--- src/rtl/lut_voice_sched_pkg.sv ---
// Shared types for the LUT voice scheduler.
// State encoding and index-width helper.
package lut_voice_sched_pkg;

  typedef enum logic [1:0] {
    S_IDLE,
    S_READ,
    S_DRAIN,
    S_DONE
  } state_t;

  function automatic int idx_w(input int n);
    return (n > 1) ? $clog2(n) : 1;
  endfunction

endpackage

--- src/rtl/lut_voice_sched.sv ---
// Time-multiplexes one LUT read port across NV voices
// and gates table writes to the gaps between rounds.
module lut_voice_sched
  import lut_voice_sched_pkg::*;
#(
  parameter int NV    = 4,
  parameter int WW    = 12,
  parameter int DEPTH = 128,
  localparam int AW   = $clog2(DEPTH)
) (
  input  logic           clk,
  input  logic           rst_n,
  input  logic           samp_tick,
  input  logic [NV*AW-1:0] ph_addr,
  input  logic           prog_valid,
  input  logic [AW-1:0]  prog_addr,
  input  logic [WW-1:0]  prog_data,
  output logic           prog_ready,
  output logic           lut_re,
  output logic [AW-1:0]  lut_ra,
  output logic           lut_we,
  output logic [AW-1:0]  lut_wa,
  output logic [WW-1:0]  lut_wd,
  input  logic [WW-1:0]  lut_rd,
  output logic [NV*WW-1:0] voice_data,
  output logic           voice_valid,
  output logic           busy,
  output logic           overrun
);

  localparam int IW = idx_w(NV);
  localparam logic [IW-1:0] LAST = IW'(NV - 1);

  state_t          st, st_n;
  logic [IW-1:0]   idx, idx_n;
  logic [IW-1:0]   cap_idx;
  logic            cap_en;
  logic            snap_ld;
  logic [AW-1:0]   snap [NV];
  logic [NV*WW-1:0] vd;

  // Next-state and per-state outputs.
  always_comb begin
    st_n        = st;
    idx_n       = idx;
    snap_ld     = 1'b0;
    lut_re      = 1'b0;
    busy        = 1'b0;
    prog_ready  = 1'b0;
    voice_valid = 1'b0;
    unique case (st)
      S_IDLE, S_DONE: begin
        prog_ready  = 1'b1;
        voice_valid = (st == S_DONE);
        if (samp_tick) begin
          snap_ld = 1'b1;
          idx_n   = '0;
          st_n    = S_READ;
        end else begin
          st_n = S_IDLE;
        end
      end
      S_READ: begin
        busy   = 1'b1;
        lut_re = 1'b1;
        if (idx == LAST) st_n = S_DRAIN;
        else idx_n = idx + 1'b1;
      end
      S_DRAIN: begin
        busy = 1'b1;
        st_n = S_DONE;
      end
      default: st_n = S_IDLE;
    endcase
  end

  // State and issue index registers.
  always_ff @(posedge clk) begin
    if (!rst_n) begin
      st  <= S_IDLE;
      idx <= '0;
    end else begin
      st  <= st_n;
      idx <= idx_n;
    end
  end

  // Capture pipeline trails the issue index by one cycle.
  always_ff @(posedge clk) begin
    if (!rst_n) begin
      cap_en  <= 1'b0;
      cap_idx <= '0;
    end else begin
      cap_en  <= lut_re;
      cap_idx <= idx;
    end
  end

  // Land each returned word in its voice slot.
  always_ff @(posedge clk) begin
    if (!rst_n) vd <= '0;
    else if (cap_en) vd[cap_idx*WW +: WW] <= lut_rd;
  end

  // Freeze all phases at round start.
  always_ff @(posedge clk) begin
    if (!rst_n) begin
      for (int i = 0; i < NV; i++) snap[i] <= '0;
    end else if (snap_ld) begin
      for (int i = 0; i < NV; i++) snap[i] <= ph_addr[i*AW +: AW];
    end
  end

  // Sticky flag for ticks that land mid-round.
  always_ff @(posedge clk) begin
    if (!rst_n) overrun <= 1'b0;
    else if (samp_tick && busy) overrun <= 1'b1;
  end

  assign lut_ra     = snap[idx];
  assign lut_we     = prog_valid & prog_ready;
  assign lut_wa     = prog_addr;
  assign lut_wd     = prog_data;
  assign voice_data = vd;

endmodule

--- config.mk ---
export PLATFORM = ihp-sg13g2
export DESIGN_NAME = lut_voice_sched
export DESIGN_NICKNAME = d
export VERILOG_FILES = /design/src/rtl/lut_voice_sched_pkg.sv /design/src/rtl/lut_voice_sched.sv
export SDC_FILE = /design/constraint.sdc
export NUM_CORES = 1
export LEC_CHECK = 0
export BUFFER_PORTS_ARGS = -buffer_cell sg13g2_buf_2
export CAP_MARGIN = 20
export CELL_PAD_IN_SITES_DETAIL_PLACEMENT = 2
export CELL_PAD_IN_SITES_GLOBAL_PLACEMENT = 2
export CORE_MARGIN = 24
export CORE_UTILIZATION = 37
export CTS_BUF_LIST = sg13g2_buf_16
export CTS_CLUSTER_SIZE = 6
export DETAILED_ROUTE_END_ITERATION = 10
export PLACE_DENSITY = 0.95
export SYNTH_ARGS = -nofsm -noshare
export SYNTH_HDL_FRONTEND = slang
export SYNTH_SLANG_ARGS = --single-unit
--- constraint.sdc ---
create_clock -name clk -period 1.6 [get_ports clk]
set_input_delay 0.08 -clock clk [delete_from_list [all_inputs] [get_ports clk]]
set_output_delay 0.08 -clock clk [all_outputs]
set_load 0.02 [all_outputs]
--- ihp-sg13g2_excerpts/config.mk ---
# From ihp-sg13g2/config.mk (excerpt)
# A value set with ?= is a default, which the design's own settings replace.
export DONT_USE_CELLS += \
sg13g2_lgcp_1 \
sg13g2_sighold \
sg13g2_slgcp_1 \
sg13g2_dfrbp_2
export IO_PLACER_V ?= Metal2
export IO_PLACER_H ?= Metal3
export CORE_MARGIN ?= 17.5
export PLACE_DENSITY ?= 0.65
export MIN_ROUTING_LAYER    ?= Metal2
export MAX_ROUTING_LAYER    ?= Metal5
--- ihp-sg13g2_excerpts/tech.lef ---
# From ihp-sg13g2/lef/sg13g2_tech.lef (excerpt)
LAYER Metal1
  TYPE ROUTING ;
  DIRECTION HORIZONTAL ;
  PITCH 0.42 ;
  WIDTH 0.16 ;
END Metal1
LAYER Metal2
  TYPE ROUTING ;
  DIRECTION VERTICAL ;
  PITCH 0.48 ;
  WIDTH 0.20 ;
END Metal2
LAYER Metal3
  TYPE ROUTING ;
  DIRECTION HORIZONTAL ;
  PITCH 0.42 ;
  WIDTH 0.20 ;
END Metal3
LAYER Metal4
  TYPE ROUTING ;
  DIRECTION VERTICAL ;
  PITCH 0.48 ;
  WIDTH 0.20 ;
END Metal4
LAYER Metal5
  TYPE ROUTING ;
  DIRECTION HORIZONTAL ;
  PITCH 0.42 ;
  WIDTH 0.20 ;
END Metal5
# From ihp-sg13g2/lef/sg13g2_stdcell.lef (excerpt)
SITE CoreSite
  CLASS CORE ;
  SIZE 0.48 BY 3.78 ;
END CoreSite
--- ihp-sg13g2_excerpts/setRC.tcl ---
# From ihp-sg13g2/setRC.tcl (excerpt)
# Resistance in kohm and capacitance in pF, per um of wire. Final timing uses extracted values instead.
set_layer_rc -layer Metal2 -resistance 2.53519E-03 -capacitance 1.69121E-04
set_layer_rc -layer Metal3 -resistance 1.54329E-03 -capacitance 1.82832E-04
set_layer_rc -layer Metal4 -resistance 6.31424E-04 -capacitance 1.66454E-04
set_layer_rc -layer Metal5 -resistance 6.84051E-04 -capacitance 8.57431E-05
set_wire_rc -signal -resistance 2.07259E-03 -capacitance 1.73072E-04
set_wire_rc -clock -resistance 2.48603E-03 -capacitance 1.44812E-04
--- ihp-sg13g2_excerpts/cells.lib ---
/* Parts of the Liberty data used for synthesis and timing (excerpt, values as in the source). It
   holds, for a selection of cell families, the type with the most instances after synthesis of the
   first run. Some cells of the worst setup path after layout of the first run are included. Some of
   that path's arcs have their delay table, with only the index points near the path's slews and
   loads. Everything else is left out. */
/* ihp-sg13g2/lib/sg13g2_stdcell_typ_1p20V_25C.lib */
library (sg13g2_stdcell_typ_1p20V_25C) {
  delay_model : table_lookup;
  capacitive_load_unit (1,pf);
  leakage_power_unit : "1pW";
  time_unit : "1ns";
  voltage_unit : "1V";
  nom_temperature : 25;
  nom_voltage : 1.2;
  operating_conditions (sg13g2_stdcell_typ_1p20V_25C) {
    process : 1;
    temperature : 25;
    voltage : 1.2;
  }
  lu_table_template (TIMING_DELAY_7x7ds1) {
    variable_1 : input_net_transition;
    variable_2 : total_output_net_capacitance;
  }
  cell (sg13g2_a21oi_1) {
    area : 9.072;
    cell_leakage_power : 114.477;
    pin (Y) {
      direction : "output";
      function : "!((A1*A2)+B1)";
      max_capacitance : 0.3;
    }
    pin (A1) {
      direction : "input";
      capacitance : 0.00301392;
      rise_capacitance : 0.00298592;
      fall_capacitance : 0.00304192;
    }
    pin (A2) {
      direction : "input";
      capacitance : 0.00304949;
      rise_capacitance : 0.00309582;
      fall_capacitance : 0.00300316;
    }
    pin (B1) {
      direction : "input";
      capacitance : 0.00287829;
      rise_capacitance : 0.0029488;
      fall_capacitance : 0.00280779;
    }
  }
  cell (sg13g2_and2_1) {
    area : 9.072;
    pin (X) {
      direction : "output";
      function : "(A*B)";
      max_capacitance : 0.3;
      timing () {
        related_pin : "B";
        timing_sense : positive_unate;
        timing_type : combinational;
        cell_rise (TIMING_DELAY_7x7ds1) {
          index_1 ("0.0966, 0.174, 0.3294");
          index_2 ("0.001, 0.0234");
          values ( \
            "0.101782, 0.171414", \
            "0.12286, 0.19369", \
            "0.153264, 0.226618" \
          );
        }
      }
    }
    pin (A) {
      direction : "input";
      capacitance : 0.00254256;
      rise_capacitance : 0.00254437;
      fall_capacitance : 0.00254074;
    }
    pin (B) {
      direction : "input";
      capacitance : 0.00253612;
      rise_capacitance : 0.0025895;
      fall_capacitance : 0.00248274;
    }
  }
  cell (sg13g2_buf_1) {
    area : 7.2576;
    pin (X) {
      direction : "output";
      function : "A";
      max_capacitance : 0.3;
      timing () {
        related_pin : "A";
        timing_sense : positive_unate;
        timing_type : combinational;
        cell_rise (TIMING_DELAY_7x7ds1) {
          index_1 ("0.0966, 0.174, 0.3294");
          index_2 ("0.0234, 0.039, 0.0648");
          values ( \
            "0.149228, 0.192875, 0.26469", \
            "0.170779, 0.214343, 0.286279", \
            "0.202704, 0.246186, 0.317797" \
          );
        }
      }
    }
    pin (A) {
      direction : "input";
      capacitance : 0.00226339;
      rise_capacitance : 0.00229273;
      fall_capacitance : 0.00223405;
    }
  }
  cell (sg13g2_buf_2) {
    area : 9.072;
    pin (X) {
      direction : "output";
      function : "A";
      max_capacitance : 0.6;
      timing () {
        related_pin : "A";
        timing_sense : positive_unate;
        timing_type : combinational;
        cell_rise (TIMING_DELAY_7x7ds1) {
          index_1 ("0.0186, 0.0966");
          index_2 ("0.001, 0.0468");
          values ( \
            "0.0560683, 0.126202", \
            "0.0935084, 0.164723" \
          );
        }
      }
    }
    pin (A) {
      direction : "input";
      capacitance : 0.00261926;
      rise_capacitance : 0.002663;
      fall_capacitance : 0.00257552;
    }
  }
  cell (sg13g2_dfrbpq_1) {
    area : 48.9888;
    cell_leakage_power : 510.516;
    pin (Q) {
      direction : "output";
      function : "IQ";
      max_capacitance : 0.3;
      timing () {
        related_pin : "CLK";
        timing_sense : non_unate;
        timing_type : rising_edge;
        cell_rise (TIMING_DELAY_7x7ds1) {
          index_1 ("0.0186, 0.0966");
          index_2 ("0.0234, 0.039");
          values ( \
            "0.221556, 0.264872", \
            "0.259702, 0.303134" \
          );
        }
      }
    }
    pin (CLK) {
      direction : "input";
      capacitance : 0.00276968;
      rise_capacitance : 0.00296935;
      fall_capacitance : 0.00253673;
    }
    pin (D) {
      direction : "input";
      capacitance : 0.00141962;
      rise_capacitance : 0.00140953;
      fall_capacitance : 0.00142972;
    }
    pin (RESET_B) {
      direction : "input";
      capacitance : 0.00508666;
      rise_capacitance : 0.00509659;
      fall_capacitance : 0.00507838;
    }
    ff (IQ,IQN) {
      clear : "RESET_B'";
      clocked_on : "CLK";
      next_state : "D";
    }
  }
  cell (sg13g2_nand3_1) {
    area : 9.072;
    cell_leakage_power : 87.1848;
    pin (Y) {
      direction : "output";
      function : "!(A*B*C)";
      max_capacitance : 0.3;
    }
    pin (A) {
      direction : "input";
      capacitance : 0.00287977;
      rise_capacitance : 0.00291574;
      fall_capacitance : 0.0028438;
    }
    pin (B) {
      direction : "input";
      capacitance : 0.00300949;
      rise_capacitance : 0.00311491;
      fall_capacitance : 0.00290407;
    }
    pin (C) {
      direction : "input";
      capacitance : 0.00297917;
      rise_capacitance : 0.00310025;
      fall_capacitance : 0.00285809;
    }
  }
  cell (sg13g2_o21ai_1) {
    area : 9.072;
    cell_leakage_power : 126.64;
    pin (Y) {
      direction : "output";
      function : "!((A1+A2)*B1)";
      max_capacitance : 0.3;
    }
    pin (A1) {
      direction : "input";
      capacitance : 0.00337155;
      rise_capacitance : 0.00346418;
      fall_capacitance : 0.00327892;
    }
    pin (A2) {
      direction : "input";
      capacitance : 0.0033406;
      rise_capacitance : 0.00352754;
      fall_capacitance : 0.00315366;
    }
    pin (B1) {
      direction : "input";
      capacitance : 0.00320963;
      rise_capacitance : 0.00329962;
      fall_capacitance : 0.00311964;
    }
  }
  cell (sg13g2_xnor2_1) {
    area : 14.5152;
    pin (Y) {
      direction : "output";
      function : "!(A^B)";
      max_capacitance : 0.3;
      timing () {
        related_pin : "B";
        timing_sense : non_unate;
        timing_type : combinational;
        cell_rise (TIMING_DELAY_7x7ds1) {
          index_1 ("0.0966, 0.174");
          index_2 ("0.0234, 0.039, 0.0648");
          values ( \
            "0.216223, 0.306536, 0.455278", \
            "0.250497, 0.341779, 0.490536" \
          );
        }
      }
    }
    pin (A) {
      direction : "input";
      capacitance : 0.00562179;
      rise_capacitance : 0.00565498;
      fall_capacitance : 0.0055886;
    }
    pin (B) {
      direction : "input";
      capacitance : 0.00508831;
      rise_capacitance : 0.00510961;
      fall_capacitance : 0.00506701;
    }
  }
}
# Word level (Yosys, flattened, before mapping)
# Memories as Yosys holds them, arrays and structs flattened. A register that Yosys moved wholly into a read port is not among the register bits.
# Index checks and enable logic that the tools add are counted.
dict set report word_totals {
  latch_bits 0
  n_memories 1
  ram_bits 28
  output_inout_bits 80
  elab_cells 53
  romBits 0
  in_bits 63
  ff_bits 56
}
dict set report op_classes {
  n_mul 1
  n_eq_ne 7
  bitwise_logic 5
  n_reduce_logical 6
  div 0
  n_mux 23
  n_shift 2
  n_lt_le_gt_ge 0
  addsub 2
}
# memory depth width read_ports rd_clocked_by_memory_dff wr line
set mem_list {}
lappend mem_list {snap 4 7 1 1 4 lut_voice_sched.sv:39} ;# logic [AW-1:0] snap [NV];
# operator n
set ops {}
lappend ops {{$bwmux 48} 1}
lappend ops {{$shift 12x34->48 const A} 1}
lappend ops {{$shiftx 12x34->48} 1}
lappend ops {{$neg 6->34} 1}
lappend ops {{$mux 7} 4}
lappend ops {{$mux 1} 11}
lappend ops {{$mux 2} 5}
lappend ops {{$eq 2x2->1 const B} 3}
lappend ops {{$ne 2x2->1 const B} 3}
lappend ops {{$pmux 2 s3} 1}
lappend ops {{$mul 2x2->4 const B} 1}
lappend ops {{$or 1x1->1} 4}
lappend ops {{$pmux 2 s2} 1}
lappend ops {{$reduce_or 2->1} 2}
lappend ops {{$reduce_and 3->1} 1}
lappend ops {{$add 2x1->2 const B} 1}
lappend ops {{$eq 2x1->1 const B} 1}
lappend ops {{$logic_not 2->1} 1}
lappend ops {{$reduce_bool 2->1} 1}
lappend ops {{$and 1x1->1} 1}
lappend ops {{$logic_and 1x1->1} 1}

# Longest topological paths before layout
# Gate-level depths: netlist of the first run.
dict set report logic_depth {
  ltp_word 7
  mapped_depth 5
  mapped_depth_nobuf 4
}

# Worst setup path before layout of the first run
# No wires, ideal clock.
dict set report synth_path {
  path_type {flip-flop to flip-flop}
  from {register st[0]}
  to {memory snap[0][5] (netlist bit)}
  t_required_ps 1474
  setup_time_ps 126
  arrival_time_ps 866
  path_buffers 1
  path_slack_ps 608
  path_stages_with_launch 6
  path_cell_list {dfrbpq_1 > xnor2_1 > inv_4 > buf_8 > o21ai_1 > a21oi_1}
}
# element line
set synth_lines {}
lappend synth_lines {{start, declared} lut_voice_sched.sv:34} ;# state_t st, st_n;
lappend synth_lines {{start signal, assigned} lut_voice_sched.sv:83} ;# st <= st_n;
lappend synth_lines {{end, declared} lut_voice_sched.sv:39}

# Worst setup path in the final report of the first run
dict set report layout_path {
  from {register st[0]}
  to {output port lut_we}
}
dict set report layout_between {
  elab_chain_len 4
  elab_cells_between_ends 5
  cone_classes {eq/ne: 1; mux: 1; bitwise: 1; reduce/logical: 2}
}
# element line
set layout_rtl {}
lappend layout_rtl {{$eq 2x2->1 or $logic_not 2->1 (tied branches)} lut_voice_sched.sv:51} ;# unique case (st)
lappend layout_rtl {{$reduce_or 2->1 *} lut_voice_sched.sv:51}
lappend layout_rtl {{$mux 1 *} lut_voice_sched.sv:51}
lappend layout_rtl {{$and 1x1->1 *} lut_voice_sched.sv:121} ;# assign lut_we = prog_valid & prog_ready;
lappend layout_rtl {{end, declared} lut_voice_sched.sv:21} ;# output logic lut_we,
# Every way passes the cells marked *; elsewhere a longest branch is shown, timed or not.

# The excerpt's cells in the synthesized netlist of the first run
# cell n total_area_um2
set synth_cells_by_type {}
lappend synth_cells_by_type {dfrbpq_1 86 4213.0}
lappend synth_cells_by_type {a21oi_1 58 526.2}
lappend synth_cells_by_type {o21ai_1 42 381.0}
lappend synth_cells_by_type {nand3_1 41 372.0}
lappend synth_cells_by_type {buf_1 39 283.0}
lappend synth_cells_by_type {and2_1 30 272.2}
lappend synth_cells_by_type {buf_2 5 45.4}
lappend synth_cells_by_type {xnor2_1 1 14.5}
lappend synth_cells_by_type {{types not in the excerpt (15)} 84 1328.1}
lappend synth_cells_by_type {total 386 7435.4}

# Cell delays on the worst setup path of the routed design of the first run
# Extracted parasitics: loads include the wires, and delays are computed at the effective capacitance, not at the whole load.
dict set report layout_launch {
  path_type {flip-flop to output port}
  launch_clock_arrival_ns 0.2146
}
# cell pins edges wire_delay_in_ns in_slew_ns output_load_pF cell_delay_ns
set layout_arcs {}
lappend layout_arcs {dfrbpq_1 {CLK to Q} {rise to rise} 0.0000 0.0246 0.0364 0.2604}
lappend layout_arcs {xnor2_1 {B to Y} {rise to rise} 0.0004 0.1528 0.0291 0.2742}
lappend layout_arcs {buf_1 {A to X} {rise to rise} 0.0003 0.2665 0.0305 0.2095}
lappend layout_arcs {buf_1 {A to X} {rise to rise} 0.0003 0.1314 0.0398 0.2045}
lappend layout_arcs {and2_1 {B to X} {rise to rise} 0.0005 0.1676 0.0032 0.1280}
lappend layout_arcs {buf_2 {A to X} {rise to rise} 0.0000 0.0303 0.0259 0.0997}
dict set report layout_path_end {
  arrival_time_ns 1.3928
  t_required_ns 1.5200
  path_slack_ns 0.1272
}

==> results.md, run 1 <==
* Total wire length at 22100 µm
* Crit path time final at 1470 ps
* Largest net degree at the start of global routing at 17
* Multiplexer share of the synthesized area at 0.0971
* Logic pwr share at 0.059
* Clk sinks at 86
* Clk Latency, worst-skew pair at 220 ps
* Most frequent CP cell: buf_1
* Sequential cell area at 4210 µm²
* Clock Skews at 4.79 ps
* Worst VDD drop at 0.0211 V
* Place WS at 340 ps
* PwrDens at 589 nW/µm²
* Max-fanout violation count at 1
* 1st-iter DRT viols at 279
* Die ar. at 36000 µm²
* Tap Count at 0
* Root Buffer: buf_16
* Detailed-route DRC error count at 0
* Initial antenna violation count at 0
* Slowest Stage Delay on Critical Path at 270 ps
* Maximum clock insertion buffer count at 2
* Compound-cell area share of the yosys netlist at 0.124
* Final setup fails at 0
* Reg-to-reg critical path startpoint: st[0]
* Total global routing overflow at 0
* CTS resizes at 0
* Starting density of the core at 0.386
* CTS tree: built
* Yosys cell types at 23
* Layout fillers at 1191
* CP startpoint: st[0]
* Clock power share at 0.405
* Net Switching at 0.991 mW
* Critical Path End Type: primary output
* Dpl hpwl at 15600 µm
* Pwr Total at 5.66 mW
* Most common cell in the netlist: dfrbpq_1
* Hold-fix buffers, CTS at 0
* Post-route setup slack at 127 ps
* Vias in the first global route at 3937
* Top FF cell, synth: dfrbpq_1
* Max_cap viols at 0
* Simple-gate portion of the synthesized area at 0.135
* Switching share of power at 0.175
* Worst-Margin Slew at 383 ps
* Setup crit end: lut_we
* Xor and xnor area share after synthesis at 0.00195
* Share of cells above drive strength 1 at 0.207
* Clock transition at the registers of the reported paths at 20 ps
* Area share of the largest cell type after synthesis at 0.567
* Area delta synth->final at 29.4%
* IO buf count at 104
* Core area at 19300 µm²
* # diodes at 0
* DR vias/cell at 6.11
* Overall global routing resource usage at 0.0836
* Final Cycle Share at 0.920
* Worst EP required at 1520 ps
* Seq cells post-synth at 86
* DRT Pass-1 Iters at 4
* Largest family of logic cells by synthesized area: simple AND/OR/NAND/NOR gates
* Num CTS Buffers at 17
* Worst reg2reg path depth at 5
* RSZ-0062 raised after global routing: false
* Pleak at 651 nW
* Avg WL per Cell at 37.3 µm
* Die Span X at 190 µm
* Register share of total power at 0.536
* Post-CTS setup buffers at 0
* P_int at 4.67 mW
* First-pass GRT wire length at 32800 µm
* Synthesized area at 7440 µm²
* Syn. warnings at 1
* Largest cells by area after synthesis: dfrbpq_1 57%, a21oi_1 7.1%, mux2_1 5.9%
* CP startpoint kind: register
* Cells after Synth at 386
* Hold crit path type: input port to register
* GP Congestion at 0.523
* Fin Setup TNS at 0 ps
* Area leader, netlist: dfrbpq_1
* Multi-input logic area at 2670 µm²
* Clock H-tree levels at 4
* Status: finished, violations left
* Post-route ant nets at 0
* Worst path slowest cell: xnor2_1
* DR vias at 3622
* Chip Height at 190 µm
* Max-slew headroom at 0.847
* Synth top cells by count: 86 x dfrbpq_1, 58 x a21oi_1, 42 x o21ai_1
* Critical Path AT at 1390 ps
* Type of the worst setup path: register to primary output
* FMAX at 0.679 GHz
* Final Hold Viols at 0
* Syn avg cell area at 19.3 µm²
* Failing checks: max-fanout violations
* Worst path cell trace: xnor2_1 -> buf_1 -> buf_1 -> and2_1 -> buf_2
* R2R Setup Slk at 230 ps
* Nets at 648
* Seq/Total Area, Yosys at 0.567
* Crit Path Max Fanout at 8
* I/O pins at 143
* Max Transition Viols Final at 0
* Row cnt at 36
* R2r endpoint: snap[0][6]
==> metrics by stage <==
step	hold slack [ps]	util	cells	area, µm²
final	43.1	0.499	593	9620
after global routing	33.8	0.499	593	9620
after CTS	22.4	0.499	593	9620
after detailed placement	160	0.456	566	8790
after global placement	160	0.456	566	8790
after floorplan	189	-	471	8050
==> logic make-up after synthesis <==
| logic type | after synthesis |
|---|---|
| AND/OR/NAND/NOR | 108 |
| AO/OA/AOI/OAI | 101 |
| flip-flops | 86 |
| buffers and inverters | 57 |
| multiplexers | 32 |
| XOR/XNOR | 1 |
| other | 1 |
==> how the worst min path moves through the flow <==
stage	endpoint	start	cells past startpoint	slack, ps
after detailed placement	lut_wa[0]	prog_addr[0]	0	160
after CTS	snap[2][5]	ph_addr[19]	3	20
after global routing	snap[2][5]	ph_addr[19]	3	30
after floorplan	snap[0][0]	ph_addr[0]	2	190
final	snap[0][1]	ph_addr[1]	3	40
after global placement	lut_wa[0]	prog_addr[0]	0	160
==> per-layer routing <==
layer   GRT usage  wire length, µm  vias to the layer above
Metal5          0                0                        -
Metal4    0.00443              660                        0
Metal3      0.111             8290                       85
Metal2      0.234            13200                     1801
Metal1          -                -                     1736
==> cell type report <==
cell class	instances	area share
clock buffer	17	0.0802
clock inverter	10	0.00566
sequential	86	0.438
tie	86	0.0649
multi-input combinational	242	0.277
timing repair buffer	148	0.131
inverter	4	0.00283
==> cells in the final DEF (no fill, tap or decap), types with 7 or more instances in the layout <==
cell type	instances
a21oi_1	58
tiehi	86
buf_16	17
mux4_1	7
buf_2	104
buf_1	44
dfrbpq_1	86
nand2_1	13
o21ai_1	42
nand3_1	41
and2_1	30
mux2_1	24
nand3b_1	15
inv_1	13
==> worst max-delay path: cells and delay by family, from the launching register on <==
family                 cells  cell delay [ps]
XOR/XNOR                   1              270
buffers and inverters      3              510
AND/OR/NAND/NOR            1              130
flip-flops                 1              260
==> state kept, by name (all words and copies together) (netlist names), named ones only <==
signal	cells
voice_data	48
snap	28
cap_idx	2
idx	2
st	2
cap_en	1
overrun	1
==> power groups by stage <==
stage | clock network (mW) | registers [mW] | logic, mW
2_1_floorplan | 0 | 3.05 | 0.226
3_3_place_gp | 0 | 3.05 | 0.296
3_5_place_dp | 0 | 3.06 | 0.313
4_1_cts | 2.31 | 3.03 | 0.324
5_1_grt | 2.40 | 3.04 | 0.364
6_report | 2.29 | 3.03 | 0.332
Note: power is estimated with default switching activity, not from simulation.
==> inputs of run 2 (changes only) <==
- ABC_AREA: unset -> 1
- CORE_UTILIZATION: 37 -> 34
- PLACE_DENSITY: 0.95 -> 0.94
==> results.md, run 2 <==
* Status: finished, violations left
* Failing checks: max-fanout violations
* Slowest Stage Delay on Critical Path at 250 ps (-20 ps)
* Max_cap viols at 0 (unchanged)
* Final Hold Viols at 0 (unchanged)
* GP Congestion at 0.493 (-5.7%)
* Yosys cell types at 16 (-30%)
* Pleak at 706 nW (+8.4%)
* Tap Count at 0 (unchanged)
* Maximum clock insertion buffer count at 2 (unchanged)
* Compound-cell area share of the yosys netlist at 0.157 (+0.0332)
* Crit path time final at 1290 ps (-185 ps)
* Area share of the largest cell type after synthesis at 0.592 (+0.0251)
* Synth top cells by count: 86 x dfrbpq_1, 67 x a21oi_1, 58 x inv_1
* DRT Pass-1 Iters at 4 (unchanged)
* Worst VDD drop at 0.00944 V (-55%)
* Area leader, netlist: dfrbpq_1
* Detailed-route DRC error count at 0 (unchanged)
* I/O pins at 143 (unchanged)
* Syn avg cell area at 16.1 µm² (-16%)
* CP startpoint kind: register
* Final Cycle Share at 0.805 (-0.116)
* Worst-Margin Slew at 392 ps (+9.00 ps)
* Die Span X at 193 µm (+1.6%)
* Max-fanout violation count at 1 (unchanged)
* Hold crit path type: input port to register
* R2r endpoint: snap[1][0]
* Layout fillers at 1346 (+13%)
* Overall global routing resource usage at 0.0708 (-0.0127)
* Post-CTS setup buffers at 0 (unchanged)
* Hold Path Sink: snap[0][5]
* Cells after Synth at 442 (+15%)
* Clock H-tree levels at 4 (unchanged)
* Reg-to-reg critical path startpoint: st[1]
* Largest register FFs at 48 (unchanged)
* Top FF cell, synth: dfrbpq_1
* Largest family of logic cells by synthesized area: compound AO/OA/AOI/OAI gates
* Starting density of the core at 0.352 (-0.0335)
* Clock transition at the registers of the reported paths at 30 ps (about the same)
* Crit Path Max Fanout at 8 (unchanged)
* Commonest non-fill, non-tap cell in the layout: buf_2
* Largest net degree at the start of global routing at 17 (unchanged)
* Seq cells post-synth at 86 (unchanged)
* Area after DPL at 8630 µm² (-1.8%)
* Clk Latency, worst-skew pair at 220 ps (about the same)
* Avg WL per Cell at 29.5 µm (-21%)
* Hold_sp: ph_addr[5]
* Syn. warnings at 1 (unchanged)
* Post-route ant nets at 0 (unchanged)
* Nets at 708 (+9.3%)
* CTS resizes at 0 (unchanged)
* Clock Skews at 7.62 ps (+2.83 ps)
* Hold depth at 3 (unchanged)
* Worst path slowest cell: dfrbpq_1
* R2R Setup Slk at 340 ps (+110 ps)
* Synthesized area at 7120 µm² (-4.2%)
* DR vias/cell at 5.48 (-10%)
* Max Transition Viols Final at 0 (unchanged)
* Seq/Total Area, Yosys at 0.592 (+0.0251)
* Worst EP required at 1520 ps (about the same)
* CTS tree: built
* Max-slew headroom at 0.844 (-0.00359)
* Type of the worst setup path: register to primary output
* # diodes at 0 (unchanged)
* Clk sinks at 86 (unchanged)
* DR vias at 3581 (-1.1%)
* Xor and xnor area share after synthesis at 0.00204 (+0.0000866)
* Vias in the first global route at 3968 (+0.79%)
* First-pass GRT wire length at 29200 µm (-11%)
* Num CTS Buffers at 17 (unchanged)
* Row cnt at 37 (+2.8%)
* Fin Setup TNS at 0 ps (unchanged)
* FMAX at 0.777 GHz (+14%)
* Simple-gate portion of the synthesized area at 0.147 (+0.0119)
* RSZ-0062 raised after global routing: false
* Most common cell in the netlist: dfrbpq_1
* PwrDens at 703 nW/µm² (+19%)
* Dpl hpwl at 15400 µm (-1.4%)
* Worst path cell trace: inv_1 -> buf_1 -> nand2_1 -> a22oi_1 -> buf_2
* Critical Path End Type: primary output
* 1st-iter DRT viols at 188 (-33%)
* Total wire length at 19300 µm (-13%)
* Total global routing overflow at 0 (unchanged)
* Hold-fix buffers, CTS at 0 (unchanged)
* Initial antenna violation count at 0 (unchanged)
* Root Buffer: buf_16
* IO buf count at 104 (unchanged)
* Chip Height at 193 µm (+1.6%)
* Worst reg2reg path depth at 6 (+1)
* Share of cells above drive strength 1 at 0.187 (-0.0206)
* Multiplexer share of the synthesized area at 0 (-0.0971)
* Core area at 20200 µm² (+4.9%)
* Critical Path AT at 1210 ps (-180 ps)
* Final setup fails at 0 (unchanged)
* Die ar. at 37100 µm² (+3.1%)
* Largest cells by area after synthesis: dfrbpq_1 59%, a21oi_1 8.5%, o21ai_1 6.1%
* Post-route cell area at 9460 µm² (-1.6%)
* Area delta synth->final at 32.9%
* Most frequent cells in the layout: 104 x buf_2, 86 x dfrbpq_1, 86 x tiehi, 68 x inv_1, 67 x a21oi_1
## run 2: kinds of logic (layout without fill, tap and decap cells)
kind of cell,after synthesis,after routing
xor+xnor,1,1
compound gates,122,122
flops,86,86
buf+inv,111,237
simple gates,121,121
other cells,1,86
## run 2: final cells by class
type                    count  area (µm²)  area share
flip-flops and latches     86        4210       0.445
clock buffers              17         771      0.0815
inverters                  58         316      0.0334
tie cells                  86         624      0.0660
repair buffers            152        1300       0.137
multi-input cells         244        2180       0.231
clock inverters            10        54.4     0.00575
## run 2: critical path, delay by kind of cell, from the launching register on
| family | cells | cell delay, ps |
|---|---|---|
| flops | 1 | 250 |
| buf+inv | 3 | 530 |
| simple gates | 1 | 90 |
| compound gates | 1 | 130 |
## run 2: worst max-delay path by stage
stage | cells past startpoint | to | start
after floorplan | 4 | lut_we | st[1]
after global placement | 6 | snap[1][0] | st[1]
after detailed placement | 6 | snap[1][0] | st[1]
after CTS | 5 | lut_ra[4] | register
after global routing | 5 | lut_ra[4] | register
final | 5 | lut_ra[4] | register
## run 2: per-stage QoR
stage / total power, mW / util / setup WS (ps) / hold WS [ps] / instances
after floorplan: 4.00 / - / 751 / 179 / 527
after global placement: 4.38 / 0.427 / 470 / 160 / 626
after detailed placement: 4.44 / 0.427 / 347 / 160 / 626
after CTS: 6.71 / 0.468 / 301 / 14.7 / 653
after global routing: 6.93 / 0.468 / 195 / 23.7 / 653
final: 6.65 / 0.468 / 312 / 44.5 / 653
## run 2: per-layer routing
metal	routed length, µm	vias up	track usage
Metal1	-	1859	-
Metal2	11700	1666	0.198
Metal3	7310	56	0.0961
Metal4	262	0	0.00145
Metal5	0	-	0
## run 2: where the power goes
part           switching, mW  internal, mW
logic                  0.676         0.326
registers              0.120          3.29
clock network          0.691          1.55
total                   1.49          5.16
